## src/rtl/handshake_pkg.sv

```systemverilog
// Shared constants for the handshake skid buffer: state encoding and default payload width.
package handshake_pkg;

    localparam int unsigned DataWDefault = 4;

    localparam logic [1:0] EMPTY = 2'd0;
    localparam logic [1:0] BUSY  = 2'd1;
    localparam logic [1:0] FULL  = 2'd2;

    typedef enum logic [1:0] {
        StEmpty = EMPTY,
        StBusy  = BUSY,
        StFull  = FULL
    } state_e;

endpackage

```

## src/rtl/handshake_skid.sv

```systemverilog
// Two-entry skid buffer: fully registered valid/ready handshake, one word/cycle throughput.
// Optional stall counter output enabled by defining HANDSHAKE_SKID_STATS_EN.
module handshake_skid #(
    parameter int unsigned DATA_W = handshake_pkg::DataWDefault
) (
    input  logic              clk,
    input  logic              rst_n,
    input  logic [DATA_W-1:0] din,
    input  logic              din_valid,
    output logic              din_ready,
    output logic [DATA_W-1:0] dout,
    output logic              dout_valid,
    input  logic              dout_ready
`ifdef HANDSHAKE_SKID_STATS_EN
    ,
    output logic [15:0]       stall_cnt
`endif
);

    import handshake_pkg::*;

    state_e              state_q;
    logic [DATA_W-1:0]   main_q;
    logic [DATA_W-1:0]   skid_q;
    logic                dout_valid_q;
    logic                din_ready_q;
    logic                accept;
    logic                take;

    assign accept     = din_valid && din_ready_q;
    assign take       = dout_valid_q && dout_ready;
    assign din_ready  = din_ready_q;
    assign dout_valid = dout_valid_q;
    assign dout       = main_q;

    // Handshake outputs are kept as their own flops so neither side sees a combinational path.
    always_ff @(posedge clk or negedge rst_n) begin
        if (!rst_n) begin
            state_q      <= StEmpty;
            main_q       <= '0;
            skid_q       <= '0;
            dout_valid_q <= 1'b0;
            din_ready_q  <= 1'b1;
        end else begin
            case (state_q)
                StEmpty: begin
                    if (accept) begin
                        state_q      <= StBusy;
                        main_q       <= din;
                        dout_valid_q <= 1'b1;
                    end
                end
                StBusy: begin
                    if (accept && !take) begin
                        state_q     <= StFull;
                        skid_q      <= din;
                        din_ready_q <= 1'b0;
                    end else if (take && !accept) begin
                        state_q      <= StEmpty;
                        dout_valid_q <= 1'b0;
                    end else if (accept && take) begin
                        main_q <= din;
                    end
                end
                StFull: begin
                    if (take) begin
                        state_q     <= StBusy;
                        main_q      <= skid_q;
                        din_ready_q <= 1'b1;
                    end
                end
                default: begin
                    state_q      <= StEmpty;
                    dout_valid_q <= 1'b0;
                    din_ready_q  <= 1'b1;
                end
            endcase
        end
    end

`ifdef HANDSHAKE_SKID_STATS_EN
    logic [15:0] stall_cnt_q;

    always_ff @(posedge clk or negedge rst_n) begin
        if (!rst_n) begin
            stall_cnt_q <= 16'h0000;
        end else if (dout_valid_q && !dout_ready && (stall_cnt_q != 16'hFFFF)) begin
            stall_cnt_q <= stall_cnt_q + 16'h0001;
        end
    end

    assign stall_cnt = stall_cnt_q;
`endif

endmodule

```

## config.mk

```make
export PLATFORM = ihp-sg13g2
export DESIGN_NAME = handshake_skid
export DESIGN_NICKNAME = d
export VERILOG_FILES = /design/src/rtl/handshake_pkg.sv /design/src/rtl/handshake_skid.sv
export SDC_FILE = /design/constraint.sdc
export NUM_CORES = 1
export LEC_CHECK = 0
export BUFFER_PORTS_ARGS = -buffer_cell sg13g2_buf_2
export CAP_MARGIN = 10
export CORE_AREA = 20 20 83 86
export DETAILED_ROUTE_END_ITERATION = 12
export DIE_AREA = 0 0 103 106
export PLACE_DENSITY = 0.43
export SKIP_LAST_GASP = 1
export SLEW_MARGIN = 20
export SYNTH_ARGS = -nofsm -noshare
export SYNTH_HDL_FRONTEND = slang
export SYNTH_SLANG_ARGS = --single-unit
```

## constraint.sdc

```tcl
create_clock -name clk -period 1.21 [get_ports clk]
set_clock_uncertainty 0.1 [all_clocks]
set_input_delay 0.0605 -clock clk [delete_from_list [all_inputs] [get_ports clk]]
set_output_delay 0.0605 -clock clk [all_outputs]
set_load 0.01 [all_outputs]
```

==> metrics.csv, run 1 <==
metric,value,unit
run status,"complete, no violations",
Port Buffers,13,
final setup fails,0,
Detail Route Antenna Nets,0,
core area,3770,sq um
# fillers,242,
Tcrit/Tclk final,0.855,
Final HPWL DP,1350,um
largest net degree at the start of global routing,9,
Pleak,163,nW
initial antenna violation count,0,
grt total ovfl,0,
WL/cell,25.1,um
WS Path Type,reg2reg,
"Seq/Total Area, Yosys",0.559,
diode count,0,
area of the multi-input gates,448,sq um
"Warnings, synthesis",1,
clock-pin slew of the registers on the worst-case setup and hold paths,0.08,ns
Final nets,81,
die width,103,um
share of layout cells above drive strength 1,0.394,
syn nets,56,
Yosys reg bits,12,
Pins Over Slew Limit,0,
TNS Setup,0,ns
Die Y,106,um
Bufs on Longest Clock Path,2,
area added between synthesis and finish,23.8,%
# Taps,0,
startpoint class of the critical path,flop,
pwr/cell area,1020,nW/um^2
critical-path maximum fanout,7,
FP Rows,16,
Hold Fails Final Rpt,0,
Synth area leader,dfrbpq_1,
Post-Syn Area,1050,sq um
GRT Total Usage,0.0254,
H-tree levels,1,
first-pass GRT wire length,2900,um
Hold Path Class,in2reg,
Netlist cell types,14,
initial DRC count,16,
placer congestion estimate,0.487,
Metal3 WL post-DR,905,um
DRT Pass-1 Iters,3,
worst path required time,1.16,ns
number of global-route vias before repair,451,
critical path arrival,0.99,ns
Via density,5.54,
IO Count,14,
wire length on Metal4,0,um
fmax,967,MHz
RSZ-0062 raised after global routing,false,
CP peak stage delay,0.25,ns
Initial Util,0.279,
CTS tree,built,
ys flop type,dfrbpq_1,
Worst Setup End Kind,flop,
Metal2 WL,876,um
slowest CP cell,dfrbpq_1,
Tot Pwr,1.33,mW
"Clk Latency, worst-skew pair",0.17,ns
post-CTS setup buffers,0,
Via Count,393,
root buf cell,buf_2,
CTS-repair resized insts,0,
Peak VDD IR,2.00,mV
max-capacitance violation count,0,
Die Area,10900,sq um
CP bufs+invs,0,
storage element area,588,sq um
actual slew at the worst max-slew pin,0.242,ns
top cell type's share of synthesized area,0.559,
max-fanout violation count,0,
DRC Markers,0,
Worst slew margin,0.904,
largest cells by area after synthesis,"dfrbpq_1 (56%), mux2_1 (14%), mux2_2 (7.6%), o21ai_1 (4.3%), nand2b_2 (4.1%)",
synthesized area per cell,21.9,sq um
synthesized instance count,48,
final wirelength,1780,um
fin crit period,1.03,ns
CP cell instances,nand2b_2 > nor2_2 > a21oi_2 > mux2_1,
Num CTS Buffers,3,
critical path's top delay family,flip-flops,
clk sinks,12,
CTS hold repair buffers,6,
most frequent cell after synthesis,dfrbpq_1,
Post-synth top cells,"dfrbpq_1 (12), mux2_1 (8), o21ai_1 (5)",
==> path summary, 6_finish.rpt <==
check | cells past startpoint | from | to | slack (ns)
worst min register to register | 2 | din_ready | din_ready | 0.22
min in group asynchronous | 2 | rst_n | skid_q[0] | 0.36
worst min-delay path | 4 | dout_ready | dout_valid | 0.04
worst max register to register | 4 | state_q[0] | dout[2] | 0.18
max in group asynchronous | 3 | rst_n | dout[2] | 0.33
worst max-delay path | 4 | state_q[0] | dout[2] | 0.18
==> state kept, by name, indices dropped and copies added (netlist names) <==
| register | cells |
|---|---|
| din_ready | 1 |
| skid_q | 4 |
| state_q | 2 |
| dout | 4 |
| dout_valid | 1 |
==> final cells by class <==
class,count,area share
clock buffers,3,0.0209
flip-flops and latches,12,0.451
inverters,3,0.0125
multi-input cells,33,0.344
repair buffers,20,0.171
==> layer usage <==
layer | global-route usage | vias up | part of all wire
Metal1 | - | 219 | -
Metal2 | 0.0570 | 174 | 0.49
Metal3 | 0.0461 | 0 | 0.51
Metal4 | 0 | 0 | 0
Metal5 | 0 | - | 0
==> through the flow <==
stage | setup slack [ns] | hold WS, ns | util | instances | cell area (sq um)
global route | 0.118 | 0.0586 | 0.345 | 71 | 1300
finish | 0.176 | 0.0399 | 0.345 | 71 | 1300
global placement | 0.178 | 0.164 | 0.312 | 62 | 1180
detailed placement | 0.181 | 0.157 | 0.312 | 62 | 1180
floorplan | 0.319 | 0.0575 | - | 48 | 1050
CTS | 0.161 | 0.0399 | 0.345 | 71 | 1300
==> layout by cell type (no fill, tap or decap), types with 3 or more instances in the layout <==
cell and count:
buf_2 16, dfrbpq_1 12, dlygate4sd3_1 6, inv_1 3
mux2_1 8, mux2_2 4, nand2b_1 3, nand2b_2 3
o21ai_1 5
==> where the power goes <==
group / total (mW) / switching [mW] / internal [mW]
Clock: 0.131 / 0.0813 / 0.0498
Sequential: 0.851 / 0.0748 / 0.776
Combinational: 0.347 / 0.133 / 0.214
Total: 1.33 / 0.289 / 1.04
==> worst register-to-register path: stages, from the launching register on <==
cell and delay [ns]:
dfrbpq_1 0.25, nand2b_2 0.17, nor2_2 0.06, a21oi_2 0.14, mux2_1 0.19
==> logic make-up after synthesis <==
group,synth area share
buffers and inverters,0.0155
AOI/OAI and AO/OA,0.0741
muxes,0.214
and+or+nand+nor,0.124
xor gates and xnor gates,0.0138
DFF,0.559
Note: power is estimated with default switching activity, not from simulation.
==> inputs of run 2 (changes only) <==
--- a/config.mk
+++ b/config.mk
@@ -10,7 +10,6 @@
 export CORE_AREA = 20 20 83 86
 export DETAILED_ROUTE_END_ITERATION = 12
 export DIE_AREA = 0 0 103 106
-export PLACE_DENSITY = 0.43
 export SKIP_LAST_GASP = 1
 export SLEW_MARGIN = 20
 export SYNTH_ARGS = -nofsm -noshare
==> metrics.csv, run 2 (synthesis gave the netlist of run 1 again) <==
metric,value,unit
Final nets,80,
most frequent cells in the layout,"buf_2 (16), dfrbpq_1 (12), mux2_1 (8)",
Hold Path Class,in2async,
Via density,5.60,
Detail Route Antenna Nets,0,
max-capacitance violation count,0,
first-pass GRT wire length,2670,um
final wirelength,1690,um
Num CTS Buffers,3,
Final HPWL DP,1370,um
clk sinks,12,
H-tree levels,1,
DRT Pass-1 Iters,4,
number of global-route vias before repair,449,
placer congestion estimate,0.474,
Via Count,392,
Die Y,106,um
Worst Setup End Kind,flop,
DP Worst Slack,0.248,ns
Worst slew margin,0.911,
wire length on Metal4,0,um
R2R cell count,4,
grt Metal3 use,0.0395,
Die Area,10900,sq um
end of the critical path,dout[1],
Metal3 WL post-DR,817,um
worst path required time,1.17,ns
worst setup margin,0.239,ns
largest net degree at the start of global routing,9,
RSZ-0062 raised after global routing,false,
final setup fails,0,
root buf cell,buf_2,
WS Path Type,reg2reg,
FP Rows,16,
Initial Util,0.279,
share of layout cells above drive strength 1,0.400,
CTS tree,built,
area added between synthesis and finish,22.2,%
Post-Place Cell Area,1180,sq um
initial antenna violation count,0,
Peak VDD IR,4.75,mV
Metal2 Track Usage GR,0.0552,
# Taps,0,
FF-to-FF End,dout[1],
"commonest non-fill, non-tap cell in the layout",buf_2,
Reg2Reg Setup Slack,0.24,ns
design area,1290,sq um
max-fanout violation count,0,
TNS Setup,0,ns
Metal2 WL,871,um
Tcrit/Tclk final,0.803,
GRT Total Usage,0.0231,
grt total ovfl,0,
Metal4 usage,0,
IO Count,14,
diode count,0,
fin crit period,0.971,ns
RR Startpoint,state_q[0],
fmax,1030,MHz
WL/cell,24.1,um
core area,3770,sq um
gr busiest metal,Metal2,
Pins Over Slew Limit,0,
clock-pin slew of the registers on the worst-case setup and hold paths,0.06,ns
Hold Fails Final Rpt,0,
critical-path maximum fanout,7,
Pleak,162,nW
Tot Pwr,1.32,mW
pwr/cell area,1030,nW/um^2
Bufs on Longest Clock Path,2,
die width,103,um
initial DRC count,27,
"Clk Latency, worst-skew pair",0.17,ns
run status,"complete, no violations",
CTS-repair resized insts,0,
DRC Markers,0,
Port Buffers,13,
critical path arrival,0.93,ns
Fin Hold WS,0.00408,ns
actual slew at the worst max-slew pin,0.224,ns
Setup crit start,state_q[0],
startpoint class of the critical path,flop,
-- run 2: worst max-delay path, cell delays in order, from the launching register on --
cell and delay, ns:
dfrbpq_1 0.24, nand2b_2 0.16, nor2_2 0.06, a21oi_2 0.12
mux2_1 0.18
-- run 2: metal layers --
metal   up-vias  share of wire
Metal1      218              -
Metal2      174           0.52
Metal3        0           0.48
Metal4        0              0
Metal5        -              0
-- run 2: metrics by stage --
stage	util	cells
after floorplan	-	48
after global placement	0.312	62
after detailed placement	0.312	62
after CTS	0.341	70
after global routing	0.341	70
final	0.341	70
-- run 2: worst min-delay path by stage --
stage,start,to,slack (ns),depth (start not counted)
finish,rst_n,skid_q[2],0.004,1
global route,rst_n,skid_q[0],0.001,1
CTS,rst_n,skid_q[2],0.0001,1
detailed placement,din_valid,din_ready,0.15,3
global placement,din_valid,din_ready,0.15,3
floorplan,rst_n,din_ready,0.06,0
-- run 2: area by class of cell --
cell class                 count  area (sq um)
inverter                       3          16.3
sequential                    12           588
timing repair buffer          19           207
multi-input combinational     33           448
fill                         251          2490
clock buffer                   3          27.2
-- run 2: report_power, final --
group          switching, mW  total [mW]  internal (mW)
clock                 0.0751       0.125         0.0496
sequential            0.0798       0.857          0.777
combinational          0.130       0.342          0.212
-- run 2: timing repair --
item / in CTS / in global routing
setup endpoints to repair: 0 / 0
hold buffers: 5 / 0
endpoints found under the hold margin: 5 / 0
setup buffers: 0 / 0
==> inputs of run 3 (changes only) <==
==> constraint.sdc (replaced) <==
create_clock -name clk -period 0.83 [get_ports clk]
set_clock_uncertainty 0.1 [all_clocks]
set_input_delay 0.0415 -clock clk [delete_from_list [all_inputs] [get_ports clk]]
set_output_delay 0.0415 -clock clk [all_outputs]
set_load 0.01 [all_outputs]
==> metrics.csv, run 3 (synthesis gave the netlist of run 1 again) <==
metric,value,unit
run status,"finished, violations left",
failing checks,negative setup slack,
Final HPWL DP,1380,um
RSZ-0062 raised after global routing,true,
Die Y,106,um
fin cells,82,
startpoint class of the critical path,flop,
worst path required time,0.80,ns
TNS Setup,-0.448,ns
grt total ovfl,0,
design area,1420,sq um
GRT Total Usage,0.0255,
storage element area,593,sq um
Inst Count DP,70,
max-capacitance violation count,0,
Detail Route Antenna Nets,0,
DRT Pass-1 Iters,4,
Port Buffers,13,
Pleak,157,nW
Tot Pwr,2.08,mW
Hold Path Class,in2reg,
Hold Startpoint,dout_ready,
Die Area,10900,sq um
clock-pin slew of the registers on the worst-case setup and hold paths,0.07,ns
pwr/cell area,1470,nW/um^2
Reg2Reg Setup Slack,-0.06,ns
actual slew at the worst max-slew pin,0.128,ns
# Taps,0,
max-fanout violation count,0,
Bufs on Longest Clock Path,2,
worst setup margin,-0.0586,ns
Tcrit/Tclk final,1.07,
WS Path Type,reg2reg,
IO Count,14,
fin crit period,0.889,ns
# fillers,238,
clk sinks,12,
Worst Setup End Kind,flop,
DRC Markers,0,
FF-to-FF End,dout[2],
final setup fails,9,
RR Startpoint,state_q[0],
critical-path maximum fanout,6,
Num CTS Buffers,3,
Via density,5.40,
R2R cell count,4,
FP Rows,16,
H-tree levels,1,
Peak VDD IR,7.54,mV
area of the multi-input gates,455,sq um
Hold Fails Final Rpt,0,
CTS tree,built,
initial antenna violation count,0,
post-layout util,0.375,
initial DRC count,23,
Via Count,443,
"Clk Latency, worst-skew pair",0.17,ns
Final nets,91,
placer congestion estimate,0.485,
Fin Hold WS,0.0255,ns
diode count,0,
area added between synthesis and finish,34.5,%
final wirelength,1830,um
Post-Place Cell Area,1240,sq um
WL/cell,22.3,um
die width,103,um
root buf cell,buf_2,
"commonest non-fill, non-tap cell in the layout",buf_2,
cell depth of the worst hold path,4,
Initial Util,0.279,
share of layout cells above drive strength 1,0.439,
DP Worst Slack,-0.0537,ns
number of global-route vias before repair,486,
Pins Over Slew Limit,0,
critical path arrival,0.86,ns
largest net degree at the start of global routing,8,
hold endpoint,dout_valid,
Worst slew margin,0.949,
core area,3770,sq um
fmax,1130,MHz
first-pass GRT wire length,2870,um
most frequent cells in the layout,"buf_2 (18), buf_1 (9), dfrbpq_1 (9)",
## run 3: cell types whose count changed in the layout (fill, tap and decap cells not counted), sizes merged
cell,previous run,this run
dlygate4sd3,5,6
buf,17,28
## run 3: how the worst max path moves through the flow
stage / start / end / slack, ns / depth (start not counted)
floorplan: state_q[0] / dout[0] / -0.03 / 4
global placement: din_ready / skid_q[2] / -0.03 / 4
detailed placement: state_q[0] / dout[2] / -0.05 / 4
CTS: state_q[0] / dout[2] / -0.07 / 4
global route: state_q[0] / skid_q[3] / -0.11 / 4
finish: state_q[0] / dout[2] / -0.06 / 4
## run 3: layer usage
metal / global-route usage / routed length [um] / up-vias
Metal1: - / - / 240
Metal3: 0.0431 / 874 / 4
Metal5: 0 / 0 / -
Metal4: 0 / 10 / 0
Metal2: 0.0616 / 944 / 199
## run 3: critical path, stage by stage (launching register included)
cell,delay [ns]
dfrbpq_2,0.20
nand2b_2,0.13
nor2_2,0.05
a21oi_2,0.12
mux2_1,0.19
## run 3: area by class of cell
cell class / instances / area share
sequential: 12 / 0.419
inverter: 3 / 0.0115
timing repair buffer: 30 / 0.223
clock buffer: 4 / 0.0244
multi-input combinational: 33 / 0.322
## run 3: timing repair
action | CTS | global route
endpoints found under the hold margin | 10 | 0
endpoints found under the setup margin | 10 | 12
setup buffers | 3 | 1
resized for setup | 2 | 4
pin swaps | 1 | 3
hold buffers | 6 | 0
## run 3: power by group
| part | switching [mW] | total [mW] | internal [mW] |
|---|---|---|---|
| combinational | 0.247 | 0.645 | 0.398 |
| clock | 0.120 | 0.206 | 0.0858 |
| sequential | 0.0885 | 1.23 | 1.14 |
